`config.mk`:
```
export PLATFORM = ihp-sg13g2
export DESIGN_NAME = branch_ctrl_flat
export DESIGN_NICKNAME = d
export VERILOG_FILES = /design/src/rtl/branch_ctrl_if.sv /design/src/rtl/branch_ctrl.sv /design/src/flat_wrapper.sv
export SDC_FILE = /design/constraint.sdc
export NUM_CORES = 1
export LEC_CHECK = 0
export ABC_AREA = 0
export BUFFER_PORTS_ARGS = -buffer_cell sg13g2_buf_2
export CAP_MARGIN = 20
export CORE_UTILIZATION = 55
export DETAILED_ROUTE_END_ITERATION = 8
export PLACE_DENSITY_LB_ADDON = 0.1
export SLEW_MARGIN = 30
export SYNTH_ARGS = -nofsm -noshare
export SYNTH_HDL_FRONTEND = slang
export SYNTH_SLANG_ARGS = --single-unit
```
`constraint.sdc`:
```
create_clock -name clk -period 2.5 [get_ports clk]
set_clock_uncertainty 0.1 [all_clocks]
set_input_delay 0 -clock clk [delete_from_list [all_inputs] [get_ports clk]]
set_output_delay 0 -clock clk [all_outputs]
set_load 0.05 [all_outputs]
```
`src/rtl/branch_ctrl_if.sv`:
```
// Fetch-unit side bus of the branch controller: fetched word and zero flag in,
// branch strobe, decode status and counters out.
interface branch_ctrl_if;
  logic [15:0] opcode_in;
  logic        flag_z;
  logic        BR;
  logic        instr_valid;
  logic [7:0]  loop_cnt;
  logic [15:0] taken_cnt;
  logic        halted;

  modport master (
    output opcode_in, flag_z,
    input  BR, instr_valid, loop_cnt, taken_cnt, halted
  );

  modport slave (
    input  opcode_in, flag_z,
    output BR, instr_valid, loop_cnt, taken_cnt, halted
  );
endinterface

```
`src/rtl/branch_ctrl.sv`:
```
// Branch controller: decodes JMP/JZ/LOOP/DJNZ/HALT from the fetched word and
// strobes BR one cycle after a taken branch, while the target word is on the bus.
//
// state  | meaning
// EXEC   | opcode_in is an instruction and is decoded
// TARGET | opcode_in is a branch target word; BR = take, never decoded
// HALT   | stopped until reset; all inputs ignored
module branch_ctrl (
  input  logic         clk,
  input  logic         rst_n,
  branch_ctrl_if.slave bus
);

  typedef enum logic [1:0] {
    EXEC   = 2'd0,
    TARGET = 2'd1,
    HALT   = 2'd2
  } state_t;

  localparam logic [3:0] OP_JMP  = 4'hF;
  localparam logic [3:0] OP_JZ   = 4'hE;
  localparam logic [3:0] OP_LOOP = 4'hD;
  localparam logic [3:0] OP_DJNZ = 4'hC;
  localparam logic [3:0] OP_HALT = 4'hB;

  state_t     state;
  logic       take;
  logic [3:0] op_class;
  logic       djnz_take;

  assign op_class  = bus.opcode_in[15:12];
  // Taken only while the decremented count is still non-zero; a zero count stays put.
  assign djnz_take = (bus.loop_cnt > 8'd1);

  always_ff @(posedge clk) begin
    if (!rst_n) begin
      state           <= EXEC;
      take            <= 1'b0;
      bus.BR          <= 1'b0;
      bus.instr_valid <= 1'b1;
      bus.loop_cnt    <= 8'h00;
      bus.taken_cnt   <= 16'h0000;
      bus.halted      <= 1'b0;
    end else begin
      case (state)
        EXEC: begin
          case (op_class)
            OP_JMP: begin
              state           <= TARGET;
              take            <= 1'b1;
              bus.BR          <= 1'b1;
              bus.instr_valid <= 1'b0;
            end
            OP_JZ: begin
              state           <= TARGET;
              take            <= bus.flag_z;
              bus.BR          <= bus.flag_z;
              bus.instr_valid <= 1'b0;
            end
            OP_DJNZ: begin
              state           <= TARGET;
              take            <= djnz_take;
              bus.BR          <= djnz_take;
              bus.instr_valid <= 1'b0;
              if (bus.loop_cnt != 8'h00)
                bus.loop_cnt <= bus.loop_cnt - 8'd1;
            end
            OP_LOOP: begin
              bus.loop_cnt <= bus.opcode_in[7:0];
            end
            OP_HALT: begin
              state           <= HALT;
              bus.halted      <= 1'b1;
              bus.BR          <= 1'b0;
              bus.instr_valid <= 1'b0;
            end
            default: begin
            end
          endcase
        end
        TARGET: begin
          state           <= EXEC;
          take            <= 1'b0;
          bus.BR          <= 1'b0;
          bus.instr_valid <= 1'b1;
          if (take && bus.taken_cnt != 16'hFFFF)
            bus.taken_cnt <= bus.taken_cnt + 16'd1;
        end
        HALT: begin
          bus.BR          <= 1'b0;
          bus.instr_valid <= 1'b0;
          bus.halted      <= 1'b1;
        end
        default: begin
          state           <= EXEC;
          take            <= 1'b0;
          bus.BR          <= 1'b0;
          bus.instr_valid <= 1'b1;
          bus.halted      <= 1'b0;
        end
      endcase
    end
  end

endmodule
```
`src/flat_wrapper.sv`:
```
// flat-port wrapper written by rule: the top's interface ports become plain ports
module branch_ctrl_flat 
  (clk, rst_n, bus_opcode_in, bus_flag_z, bus_BR, bus_instr_valid, bus_loop_cnt, bus_taken_cnt, bus_halted);
  branch_ctrl_if bus_i ();
  input  logic clk;
  input  logic rst_n;
  input wire logic [$bits(bus_i.opcode_in)-1:0] bus_opcode_in;
  input wire logic [$bits(bus_i.flag_z)-1:0] bus_flag_z;
  output wire logic [$bits(bus_i.BR)-1:0] bus_BR;
  output wire logic [$bits(bus_i.instr_valid)-1:0] bus_instr_valid;
  output wire logic [$bits(bus_i.loop_cnt)-1:0] bus_loop_cnt;
  output wire logic [$bits(bus_i.taken_cnt)-1:0] bus_taken_cnt;
  output wire logic [$bits(bus_i.halted)-1:0] bus_halted;
  assign bus_i.opcode_in = bus_opcode_in;
  assign bus_i.flag_z = bus_flag_z;
  assign bus_BR = bus_i.BR;
  assign bus_instr_valid = bus_i.instr_valid;
  assign bus_loop_cnt = bus_i.loop_cnt;
  assign bus_taken_cnt = bus_i.taken_cnt;
  assign bus_halted = bus_i.halted;
  branch_ctrl u_core (.clk(clk), .rst_n(rst_n), .bus(bus_i));
endmodule
```
==> Flow_metrics.wiki, run 1 <==
{| class="wikitable"
! Metric !! Value
|-
| Run status || finished, final reports clean
|-
| Portion of synthesized cell area occupied by the leading cell type || 0.4915
|-
| Largest net degree at the start of global routing || 9
|-
| Number of standard cells after synthesis || 190
|-
| Width of the die || roughly 110 µm
|-
| Number of tap cells added at floorplan || 0
|-
| Clock sink count || 30
|-
| Headroom to the max-slew limit || 0.8629
|-
| RR Endpoint || u_core.bus.taken_cnt[0]
|-
| Combined buffer and inverter count along the critical path || 0
|-
| Vias in the first global route || approximately 1.6k
|-
| Dpl hpwl || about 4200 µm
|-
| Overall global routing resource usage || 0.06914
|-
| Slew at the pin closest to its max-slew limit || around 0.34 ns
|-
| Crit path arrival time || between 1.5 and 2 ns
|-
| Final setup margin || 0.9408 ns
|-
| Number of nets with antenna violations after detailed routing || 0
|-
| Via-per-instance ratio || between 5 and 6
|-
| Total congestion overflow || 0
|-
| Antenna violations before repair || 0
|-
| Req. time, crit path || 2.50 ns
|-
| Cell area after synthesis || roughly 3000 µm²
|-
| First-pass GRT wire length || about 9000 µm
|-
| Area leader, netlist || dfrbpq_1
|-
| TritonCTS clock tree || done
|-
| Worst setup slack for register-to-register paths || 0.94 ns
|-
| Setup WS pre-CTS || ~0.96 ns
|-
| Critical Path, Cell by Cell || and4_1 > nand4_1 > o21ai_1 > xnor2_1 > nor2_1
|-
| Number of H-tree levels || 3
|-
| Floorplan die area || between 10,000 and 15,000 µm²
|-
| Final-report max-slew violation count || 0
|-
| DR DRC count || 0
|-
| Final number of hold-violating endpoints || 0
|-
| Pins over their fanout limit || 0
|-
| Standard cell core area || approximately 5300 µm²
|-
| Area contributors post-synth || dfrbpq_1 (49%), o21ai_1 (6.1%), a21oi_1 (5.2%)
|-
| HP Start || bus_opcode_in[13]
|-
| Synthesis Warnings || 1
|-
| Most used flip-flop cell after synthesis || dfrbpq_1
|-
| TritonCTS buffer count || 9
|-
| Average size of a mapped cell || ~16 µm²
|-
| Sum of negative setup slack || 0 ns
|-
| Metal3 routed WL || about 2300 µm
|-
| Longest individual stage delay on the worst path || roughly 0.33 ns
|-
| Startpoint type of the worst setup path || flip-flop
|-
| Distinct cell type count of the synthesized netlist || 29
|-
| Final clock period utilization by the worst path || 0.6237
|-
| Clock input transition at the sequential cells of the worst setup and hold paths || ~0.040 ns
|-
| Power per unit of standard cell area || roughly 250 nW/µm²
|-
| MaxCap Viol Count || 0
|-
| VDD IR-drop max || 0.002986 V
|-
| Crit. End Element || flip-flop
|-
| TritonRoute pass-1 iters || 4
|-
| Worst hold endpoint || u_core.bus.loop_cnt[6]
|-
| Cell type group with the largest total delay on the critical path || simple AND/OR/NAND/NOR gates
|-
| Number of cells on the worst hold path || 4
|-
| CP max-delay cell || nand4_1
|-
| Source of the worst register-to-register timing path || u_core.bus.taken_cnt[12]
|-
| Initial core utilization || 0.5669
|-
| Routed wire length on Metal4 || around 200 µm
|-
| Number of antenna repair diodes || 0
|-
| Layout Nets || between 200 and 300
|-
| Maximum buffer depth of the clock tree || 2
|-
| Standard-cell rows || 19
|-
| Worst hold slack || about 0.0079 ns
|-
| Number of placed I/O pins || 46
|-
| Detailed-route via count || 1,525
|-
| Worst Path Max Fanout || 7
|-
| Clock latency on the worst-skew pair || between 0.2 and 0.25 ns
|-
| Timing-limited maximum frequency || between 600 and 700 MHz
|-
| Area growth from synthesis to layout || 29.25%
|-
| Static Leakage || ~110 nW
|-
| Minimum period implied by the final worst setup slack || approximately 1.6 ns
|-
| Seq cells post-synth || 30
|-
| Logic depth of the worst register-to-register path || 5
|-
| Final WL || between 5000 and 6000 µm
|-
| Final setup violation count || 0
|-
| Tightest Hold Check Type || in -> reg
|-
| Metal2 Wirelength || between 3000 and 4000 µm
|-
| Unrepaired setup endpoints after global routing || false
|-
| Worst setup path class || reg -> reg
|-
| Vertical extent of the die || ~110 µm
|-
| Weighted congestion reported at the end of routability-driven placement || 0.5087
|-
| Routed wire length per instance || between 20 and 25 µm
|-
| First DRT Iteration DRCs || between 50 and 60
|-
| Sequential-to-total area share from yosys stat || 0.4915
|-
| Share of post-route cells with drive strength above 1 || 0.1893
|-
| PortBufs || a little over 40
|-
| Cell chosen for the clock root || buf_4
|}
[through the flow]
| stage | area, µm² | total power [mW] | instances | utilization |
|---|---|---|---|---|
| after floorplan | 3201 | 0.7112 | 219 | - |
| after global placement | 3560 | 0.7321 | 259 | 0.6749 |
| after detailed placement | 3560 | 0.7326 | 259 | 0.6749 |
| after CTS | 3865 | 0.9836 | 280 | 0.7327 |
| after global routing | 3865 | 1.012 | 280 | 0.7327 |
| final | 3865 | 0.9784 | 280 | 0.7327 |
[worst register-to-register path, stage by stage (launching register included)]
cell      delay, ns
dfrbpq_1       0.24
and4_1         0.23
nand4_1        0.33
o21ai_1        0.33
xnor2_1        0.16
nor2_1         0.05
[power by group]
group	switching, mW	total, mW	internal [mW]
registers	0.00366	0.661	0.658
logic	0.0442	0.0750	0.0308
clock network	0.108	0.242	0.134
total	0.156	0.978	0.822
[layout by cell type (no fill, tap or decap), types with 4 or more instances in the layout]
| cell type | n |
|---|---|
| a21oi_1 | 17 |
| and2_1 | 8 |
| and3_1 | 4 |
| buf_1 | 4 |
| buf_2 | 41 |
| buf_4 | 9 |
| dfrbpq_1 | 30 |
| dlygate4sd3_1 | 10 |
| inv_1 | 16 |
| nand2_1 | 14 |
| nand3_1 | 10 |
| nand4_1 | 6 |
| nor2_1 | 17 |
| nor3_1 | 5 |
| o21ai_1 | 20 |
| or3_1 | 4 |
| tiehi | 30 |
| xor2_1 | 5 |
[flip-flops by register name, indices dropped and copies added (netlist names)]
signal / flops
u_core.bus.BR: 1
u_core.bus.halted: 1
u_core.bus.instr_valid: 1
u_core.bus.loop_cnt: 8
u_core.bus.taken_cnt: 16
u_core.state: 2
u_core.take: 1
[cell usage after synthesis, types with 4 or more instances]
master / n
nand3_1: 10
a21oi_1: 17
dfrbpq_1: 30
nand4_1: 6
and2_1: 8
and3_1: 4
o21ai_1: 20
xor2_1: 5
nor3_1: 5
or3_1: 4
inv_1: 14
nand2_1: 14
nor2_1: 17
[layout make-up]
class,count,area (µm²)
Clock buffer,9,130.6
Clock inverter,2,10.89
Fill cell,251,1410
Inverter,14,76.20
Multi-Input combinational cell,140,1395
Sequential cell,30,1470
Tie cell,30,217.7
Timing Repair Buffer,55,564.3
[cell families after synthesis]
| logic type | count (synthesis) | synth area share |
|---|---|---|
| other | 1 | 0.002427 |
| AO/OA/AOI/OAI | 45 | 0.1468 |
| multiplexers | 3 | 0.01820 |
| flip-flops | 30 | 0.4915 |
| buffers and inverters | 19 | 0.03944 |
| AND/OR/NAND/NOR | 86 | 0.2725 |
| XOR/XNOR | 6 | 0.02913 |
[metal layers]
layer	GRT usage	vias to the layer above	share of wire
Metal5	0	-	0
Metal4	0	0	0.035
Metal3	0.09487	34	0.40
Metal2	0.1956	648	0.57
Metal1	-	843	-
[worst max-delay path by stage]
stage                              from                       to  slack [ns]  cells after the start
3_5_place_dp   u_core.bus.taken_cnt[12]  u_core.bus.taken_cnt[0]        0.96                      5
6_report       u_core.bus.taken_cnt[12]  u_core.bus.taken_cnt[0]        0.94                      5
3_3_place_gp   u_core.bus.taken_cnt[12]  u_core.bus.taken_cnt[1]        1.02                      5
5_1_grt        u_core.bus.taken_cnt[12]  u_core.bus.taken_cnt[0]        0.75                      5
4_1_cts        u_core.bus.taken_cnt[12]  u_core.bus.taken_cnt[0]        0.93                      5
2_1_floorplan  u_core.bus.taken_cnt[12]  u_core.bus.taken_cnt[1]        1.12                      6
[what timing repair did]
action	4_1_cts	5_1_grt
setup buffers	0	0
endpoints found under the hold margin	16	0
resized for setup	0	0
hold buffers	10	0
Power figures use the tool's default switching activity.
==> run 2, diff against run 1 <==
- CORE_UTILIZATION: 55 -> 53
- clock period: 2.5 -> 1.5 ns (I/O delays scaled with it)
==> run 2 against run 1 <==
Compared with the run above:
- combinational power is 71% higher
- global-route usage is 0.13 points higher
- register-to-register slack worse by 0.76 ns
- clock power is 70% higher
- cell count is 1.8% higher
- critical path type is now in -> reg
- highest routed layer unchanged
==> Flow_metrics.wiki, run 2 (synthesized netlist as in run 1, its figures left out) <==
{| class="wikitable"
! Metric !! Value
|-
| Run status || finished, final reports clean
|-
| Req. time, crit path || 1.50 ns (-1.00 ns)
|-
| TritonCTS clock tree || done
|-
| Vertical extent of the die || 110.1 µm (+1.3%)
|-
| Routed wire length per instance || 20.05 µm (-0.90%)
|-
| Metal3 routed WL || 2371 µm (+5.0%)
|-
| Cell type group with the largest total delay on the critical path || buffers and inverters
|-
| Worst setup path class || in -> reg
|-
| Floorplan die area || 12,120 µm² (+2.5%)
|-
| Slew at the pin closest to its max-slew limit || 0.3765 ns (+0.03286 ns)
|-
| First DRT Iteration DRCs || 87 (+55%)
|-
| Width of the die || 110.1 µm (+1.3%)
|-
| Layout Nets || 304 (+1.7%)
|-
| Number of tap cells added at floorplan || 0 (unchanged)
|-
| Timing-limited maximum frequency || around 730 MHz
|-
| Worst path depth || 8 (+3)
|-
| Tightest Hold Check Type || in -> reg
|-
| Headroom to the max-slew limit || 0.8498 (-0.01310)
|-
| CP max-delay cell || dlygate4sd3_1
|-
| Worst Path Max Fanout || 8 (+1)
|-
| Clock input transition at the sequential cells of the worst setup and hold paths || 0.04 ns (about the same)
|-
| Detailed-route via count || 1,528 (+0.20%)
|-
| Top Registers || u_core.bus.taken_cnt: 16 flops, u_core.bus.loop_cnt: 8 flops, u_core.state: 2 flops
|-
| Pins over their fanout limit || 0 (unchanged)
|-
| Unrepaired setup endpoints after global routing || false
|-
| Sum of negative setup slack || 0 ns (unchanged)
|-
| Final number of hold-violating endpoints || 0 (unchanged)
|-
| Power per unit of standard cell area || 419.8 nW/µm² (+66%)
|-
| Antenna violations before repair || 0 (unchanged)
|-
| Dpl hpwl || 4380 µm (+3.7%)
|-
| Via-per-instance ratio || 5.361 (-1.6%)
|-
| Final setup violation count || 0 (unchanged)
|-
| Final-report max-slew violation count || 0 (unchanged)
|-
| Overall global routing resource usage || 0.07045 (+0.001305)
|-
| Logic depth of the worst register-to-register path || 5 (unchanged)
|-
| Static Leakage || 110.1 nW (+1.5%)
|-
| DR DRC count || 0 (unchanged)
|-
| First-pass GRT wire length || 9338 µm (+1.2%)
|-
| Worst setup slack for register-to-register paths || 0.18 ns (-0.76 ns)
|-
| Number of placed I/O pins || 46 (unchanged)
|-
| Most used cells in the layout excluding fill and tap cells || buf_2 (41), dfrbpq_1 (30), tiehi (30), o21ai_1 (20)
|-
| Standard cell core area || 5343 µm² (+1.3%)
|-
| Commonest non-fill, non-tap cell in the layout || buf_2
|-
| Vias in the first global route || 1,547 (-0.58%)
|-
| Setup WS pre-CTS || 0.2026 ns (-0.7541 ns)
|-
| VDD IR-drop max || 0.004273 V (+43%)
|-
| Combined buffer and inverter count along the critical path || 3 (+3)
|-
| RR Endpoint || u_core.bus.taken_cnt[0]
|-
| TritonRoute pass-1 iters || 4 (unchanged)
|-
| MaxCap Viol Count || 0 (unchanged)
|-
| Clock sink count || 30 (unchanged)
|-
| Longest individual stage delay on the worst path || 0.36 ns (+0.03 ns)
|-
| Final clock period utilization by the worst path || 0.9159
|-
| Share of post-route cells with drive strength above 1 || 0.1860 (-0.003321)
|-
| Final setup margin || 0.1262 ns (-0.8146 ns)
|-
| Standard-cell rows || 19 (unchanged)
|-
| PortBufs || 41 (unchanged)
|-
| Largest net degree at the start of global routing || 9 (unchanged)
|-
| Final core utilization || 0.7317 (-0.0009650)
|-
| Weighted congestion reported at the end of routability-driven placement || 0.4764 (-6.3%)
|-
| Worst setup path start || bus_opcode_in[12]
|-
| Number of H-tree levels || 3 (unchanged)
|-
| Total congestion overflow || 0 (unchanged)
|-
| Crit. End Element || flip-flop
|-
| Routed wire length on Metal4 || 129 µm (-36%)
|-
| Number of buffers added for setup after CTS || 0 (unchanged)
|-
| Number of antenna repair diodes || 0 (unchanged)
|-
| Startpoint type of the worst setup path || primary input
|-
| Initial core utilization || 0.5596 (-0.007315)
|-
| Cell chosen for the clock root || buf_4
|-
| Number of nets with antenna violations after detailed routing || 0 (unchanged)
|-
| Critical Path, Cell by Cell || dlygate4sd3_1 > buf_2 > nor2b_1 > and2_1 > buf_1 > and2_1 > o21ai_1 > a21oi_1
|-
| Maximum buffer depth of the clock tree || 2 (unchanged)
|-
| Source of the worst register-to-register timing path || u_core.bus.taken_cnt[12]
|-
| Register containing the most flip-flops in the final layout || u_core.bus.taken_cnt
|-
| Area growth from synthesis to layout || 30.76%
|-
| TritonCTS buffer count || 9 (unchanged)
|-
| Minimum period implied by the final worst setup slack || 1.374 ns
|-
| Last element of the critical path || u_core.bus.loop_cnt[4]
|-
| HP Start || bus_flag_z
|-
| Metal2 Wirelength || 3214 µm (+0.25%)
|-
| Final WL || 5714 µm (+0.86%)
|-
| Flip-flop count of the largest register after layout || 16 (unchanged)
|-
| Crit path arrival time || 1.37 ns (-0.19 ns)
|-
| Clock latency on the worst-skew pair || 0.22 ns (about the same)
|-
| Most frequent cell on the critical path || and2_1
|}
==> run 2: changes by cell type in the layout (fill, tap and decap cells not counted) <==
cell	delta
dlygate4sd3_1	+1
buf_1	+4
==> run 2: cell type report <==
type / instances / area [µm²]
clock buffers: 9 / 130.6
clock inverters: 2 / 10.89
fillers: 257 / 1433
inverters: 14 / 76.20
multi-input cells: 140 / 1395
flip-flops and latches: 30 / 1470
tie cells: 30 / 217.7
repair buffers: 60 / 609.6
==> run 2: worst min path at each step <==
| stage | end | slack, ns | cells past startpoint |
|---|---|---|---|
| floorplan | u_core.bus.loop_cnt[7] | 0.009 | 2 |
| finish | u_core.take | 0.03 | 5 |
| CTS | u_core.take | 0.02 | 5 |
| detailed placement | u_core.bus.loop_cnt[7] | 0.09 | 3 |
| global placement | u_core.bus.taken_cnt[11] | 0.09 | 2 |
| global route | u_core.state[1] | 0.05 | 4 |
==> run 2: timing repair <==
action,CTS,global route
resized for setup,0,0
hold endpoints to repair,15,0
hold buffers,11,0
endpoints found under the setup margin,0,0
==> run 2: worst min-delay path, delay by kind of cell <==
family	cells	cell delay [ns]
AOI/OAI and AO/OA	2	0.15
and+or+nand+nor	1	0.06
buffers and inverters	2	0.08
==> run 2: metrics by stage <==
step	std cells	hold WS [ns]	power [mW]	area (µm²)
finish	285	0.03380	1.641	3910
detailed placement	263	0.09288	1.223	3589
floorplan	219	0.009320	1.185	3201
CTS	285	0.02043	1.655	3910
global route	285	0.05271	1.702	3910
global placement	263	0.08878	1.221	3589
==> run 2: metal layers <==
metal / GRT usage / up-vias / share of wire
Metal2: 0.1920 / 656 / 0.56
Metal4: 0 / 0 / 0.023
Metal5: 0 / - / 0
Metal1: - / 849 / -
Metal3: 0.1018 / 23 / 0.41
==> run 2: power by group <==
| group | switching [mW] | internal [mW] | total (mW) |
|---|---|---|---|
| Sequential | 0.00607 | 1.10 | 1.10 |
| Combinational | 0.0747 | 0.0536 | 0.128 |
| Clock | 0.188 | 0.223 | 0.411 |
==> run 3, diff against run 2 <==
- ABC_AREA: 0 -> 1
- CORE_UTILIZATION: 53 -> 55
- RECOVER_POWER: not set -> 100
- clock period: 1.5 -> 1.6 ns (I/O delays scaled with it)
==> run 3 against run 2 <==
Compared with the run above:
- worst hold slack worse by 0.0036 ns
- the flow now finishes with violations (setup timing)
- sequential share of layout area is 4.9 points lower
- non-clock buffer count grew 36
==> Flow_metrics.wiki, run 3 <==
{| class="wikitable"
! Metric !! Value
|-
| Total congestion overflow || 0 (unchanged)
|-
| Req. time, crit path || 1.59 ns (+0.09 ns)
|-
| Longest individual stage delay on the worst path || 0.20 ns (-0.16 ns)
|-
| Tightest Hold Check Type || in -> reg
|-
| Maximum buffer depth of the clock tree || 2 (unchanged)
|-
| Number of inserted filler cells in the final layout || 242 (-5.8%)
|-
| Most frequent cell on the critical path || nor3_2
|-
| Average size of a mapped cell || 14.22 µm² (-9.6%)
|-
| Initial core utilization || 0.5915 (+0.03193)
|-
| Failing checks || setup timing
|-
| Timing-limited maximum frequency || ~610 MHz
|-
| MaxCap Viol Count || 0 (unchanged)
|-
| Routed wire length per instance || 18.45 µm (-8.0%)
|-
| Number of tap cells added at floorplan || 0 (unchanged)
|-
| Ranking of synthesized cells by instance count || nand2_1 (32), dfrbpq_1 (30), nor2_1 (29)
|-
| TritonCTS clock tree || done
|-
| Seq cells post-synth || 30 (unchanged)
|-
| Clock sink count || 30 (unchanged)
|-
| Number of antenna repair diodes || 0 (unchanged)
|-
| Distinct cell type count of the synthesized netlist || 28 (-3.4%)
|-
| Sequential cell area || 1477 µm² (+0.49%)
|-
| Number of nets with antenna violations after detailed routing || 0 (unchanged)
|-
| Crit path arrival time || 1.62 ns (+0.25 ns)
|-
| Worst setup path class || reg -> reg
|-
| Register containing the most flip-flops in the final layout || u_core.bus.taken_cnt
|-
| Unrepaired setup endpoints after global routing || true
|-
| Sequential-to-total area share from yosys stat || 0.4533 (-0.03823)
|-
| Slew at the pin closest to its max-slew limit || 0.2380 ns (-0.1385 ns)
|-
| PortBufs || 41 (unchanged)
|-
| Number of H-tree levels || 3 (unchanged)
|-
| Largest net degree at the start of global routing || 9 (unchanged)
|-
| Clock latency on the worst-skew pair || 0.21 ns (about the same)
|-
| Flip-flop count of the largest register after layout || 16 (unchanged)
|-
| Combined buffer and inverter count along the critical path || 2 (-1)
|-
| Sum of negative setup slack || -0.1672 ns (-0.1672 ns)
|-
| Cell type group with the largest total delay on the critical path || simple AND/OR/NAND/NOR gates
|-
| Cell chosen for the clock root || buf_4
|-
| Overall global routing resource usage || 0.07961 (+0.009158)
|-
| Dpl hpwl || 4795 µm (+9.5%)
|-
| Critical Path, Cell by Cell || nand2_2 > nor3_2 > nand4_1 > nor3_2 > nand4_1 > nor3_2 > nand3_1 > buf_4 > buf_8 > nand3_1 > nand2_1 > nor2_1
|-
| Power per unit of standard cell area || 368.6 nW/µm² (-12%)
|-
| Most used cells in the layout excluding fill and tap cells || buf_1 (69), tiehi (30), nand2_1 (28), nor2_1 (28), dfrbpq_1 (26)
|-
| Vertical extent of the die || 111.8 µm (+1.5%)
|-
| Area of combinational cells with multiple inputs || 1551 µm² (+11%)
|-
| Commonest non-fill, non-tap cell in the layout || buf_1
|-
| Final number of hold-violating endpoints || 0 (unchanged)
|-
| Final WL || 6659 µm (+17%)
|-
| First-pass GRT wire length || 10,940 µm (+17%)
|-
| Area leader, netlist || dfrbpq_1
|-
| Weighted congestion reported at the end of routability-driven placement || 0.4608 (-3.3%)
|-
| Standard-cell rows || 19 (unchanged)
|-
| Headroom to the max-slew limit || 0.9051 (+0.05525)
|-
| Most numerous cell in the Yosys netlist || nand2_1
|-
| Final setup violation count || 11 (+11)
|-
| Worst hold slack || 0.03022 ns (-0.003580 ns)
|-
| CP max-delay cell || dfrbpq_2
|-
| Width of the die || 111.8 µm (+1.5%)
|-
| Vias in the first global route || 1,818 (+18%)
|-
| Final setup margin || -0.02689 ns (-0.1531 ns)
|-
| Layout Nets || 375 (+23%)
|-
| Number of standard cells after synthesis || 228 (+20%)
|-
| Final-report max-slew violation count || 0 (unchanged)
|-
| Startpoint type of the worst setup path || flip-flop
|-
| Area contributors post-synth || dfrbpq_1 (45%), nand2_1 (7.2%), nor2_1 (6.5%)
|-
| First DRT Iteration DRCs || 99 (+14%)
|-
| Antenna violations before repair || 0 (unchanged)
|-
| Via-per-instance ratio || 5.083 (-5.2%)
|-
| Most used flip-flop cell after synthesis || dfrbpq_1
|-
| Detailed-route via count || 1,835 (+20%)
|-
| Worst Path Max Fanout || 7 (-1)
|-
| Share of post-route cells with drive strength above 1 || 0.1579 (-0.02807)
|-
| Standard cell core area || 5481 µm² (+2.6%)
|-
| Run status || finished, violations left
|-
| Final clock period utilization by the worst path || 1.017
|-
| Clock input transition at the sequential cells of the worst setup and hold paths || 0.04 ns (about the same)
|-
| VDD IR-drop max || 0.003166 V (-26%)
|-
| Pins over their fanout limit || 0 (unchanged)
|-
| Setup WS pre-CTS || -0.005360 ns (-0.2080 ns)
|-
| Worst setup slack for register-to-register paths || -0.03 ns (-0.21 ns)
|-
| Portion of synthesized cell area occupied by the leading cell type || 0.4533 (-0.03823)
|-
| DR DRC count || 0 (unchanged)
|-
| Static Leakage || 87.54 nW (-21%)
|-
| Number of placed I/O pins || 46 (unchanged)
|-
| TritonRoute pass-1 iters || 5 (+1)
|-
| TritonCTS buffer count || 9 (unchanged)
|-
| Crit. End Element || flip-flop
|-
| Minimum period implied by the final worst setup slack || approximately 1.6 ns
|-
| Synthesis Warnings || 1 (unchanged)
|-
| Floorplan die area || 12,490 µm² (+3.1%)
|-
| Top Registers || u_core.bus.taken_cnt: 16 flops, u_core.bus.loop_cnt: 8 flops, u_core.state: 2 flops
|-
| Cell area after synthesis || 3242 µm² (+8.4%)
|-
| Area growth from synthesis to layout || 39.28%
|}
run 3: timing repair:
item	in CTS	in global routing
setup endpoints to repair	7	15
setup buffers	7	9
endpoints found under the hold margin	18	0
hold buffers	13	0
pin swaps	1	8
gates resized for setup	3	16
run 3: final timing paths:
| kind | startpoint | to | cells after the start |
|---|---|---|---|
| max | u_core.bus.taken_cnt[0] | u_core.bus.taken_cnt[8] | 12 |
| min | bus_opcode_in[15] | u_core.state[1] | 5 |
| max reg2reg | u_core.bus.taken_cnt[0] | u_core.bus.taken_cnt[8] | 12 |
| min reg2reg | u_core.take | u_core.take | 2 |
run 3: kinds of logic (layout without fill, tap and decap cells):
kind of cell | after synthesis | count (layout) | synth area share
AND/OR/NAND/NOR | 116 | 116 | 0.3089
AO/OA/AOI/OAI | 35 | 35 | 0.1007
buffers and inverters | 33 | 137 | 0.07667
flip-flops | 30 | 30 | 0.4533
XOR/XNOR | 13 | 13 | 0.05820
other | 1 | 30 | 0.002238
run 3: power breakdown:
| part | switching (mW) | total, mW | internal, mW |
|---|---|---|---|
| Sequential | 0.0113 | 1.05 | 1.04 |
| Clock | 0.195 | 0.439 | 0.244 |
| Combinational | 0.107 | 0.175 | 0.0679 |
run 3: cell type report:
| cell class | instances | area share |
|---|---|---|
| Clock buffer | 14 | 0.03696 |
| Inverter | 25 | 0.03335 |
| Timing Repair Buffer | 96 | 0.2085 |
| Tie cell | 30 | 0.04821 |
| Sequential cell | 30 | 0.3270 |
| Multi-Input combinational cell | 164 | 0.3435 |
| Clock inverter | 2 | 0.002411 |
run 3: layer usage:
layer | track usage | wire length, µm | vias up
Metal1 | - | - | 996
Metal2 | 0.2166 | 3655 | 789
Metal3 | 0.1147 | 2705 | 50
Metal4 | 0 | 299 | 0
Metal5 | 0 | 0 | -
run 3: stage by stage:
stage	power, mW	util	instances	instance area (µm²)
2_1_floorplan	1.171	-	257	3460
3_3_place_gp	1.213	0.7186	317	3939
3_5_place_dp	1.216	0.7186	317	3939
4_1_cts	1.675	0.8030	353	4402
5_1_grt	1.737	0.8239	361	4516
6_report	1.664	0.8239	361	4516
run 3: worst register-to-register path, stage by stage, from the launching register on:
cell,delay [ns]
dfrbpq_2,0.20
nand2_2,0.05
nor3_2,0.08
nand4_1,0.15
nor3_2,0.13
nand4_1,0.17
nor3_2,0.11
nand3_1,0.16
buf_4,0.14
buf_8,0.08
nand3_1,0.03
nand2_1,0.05
nor2_1,0.06
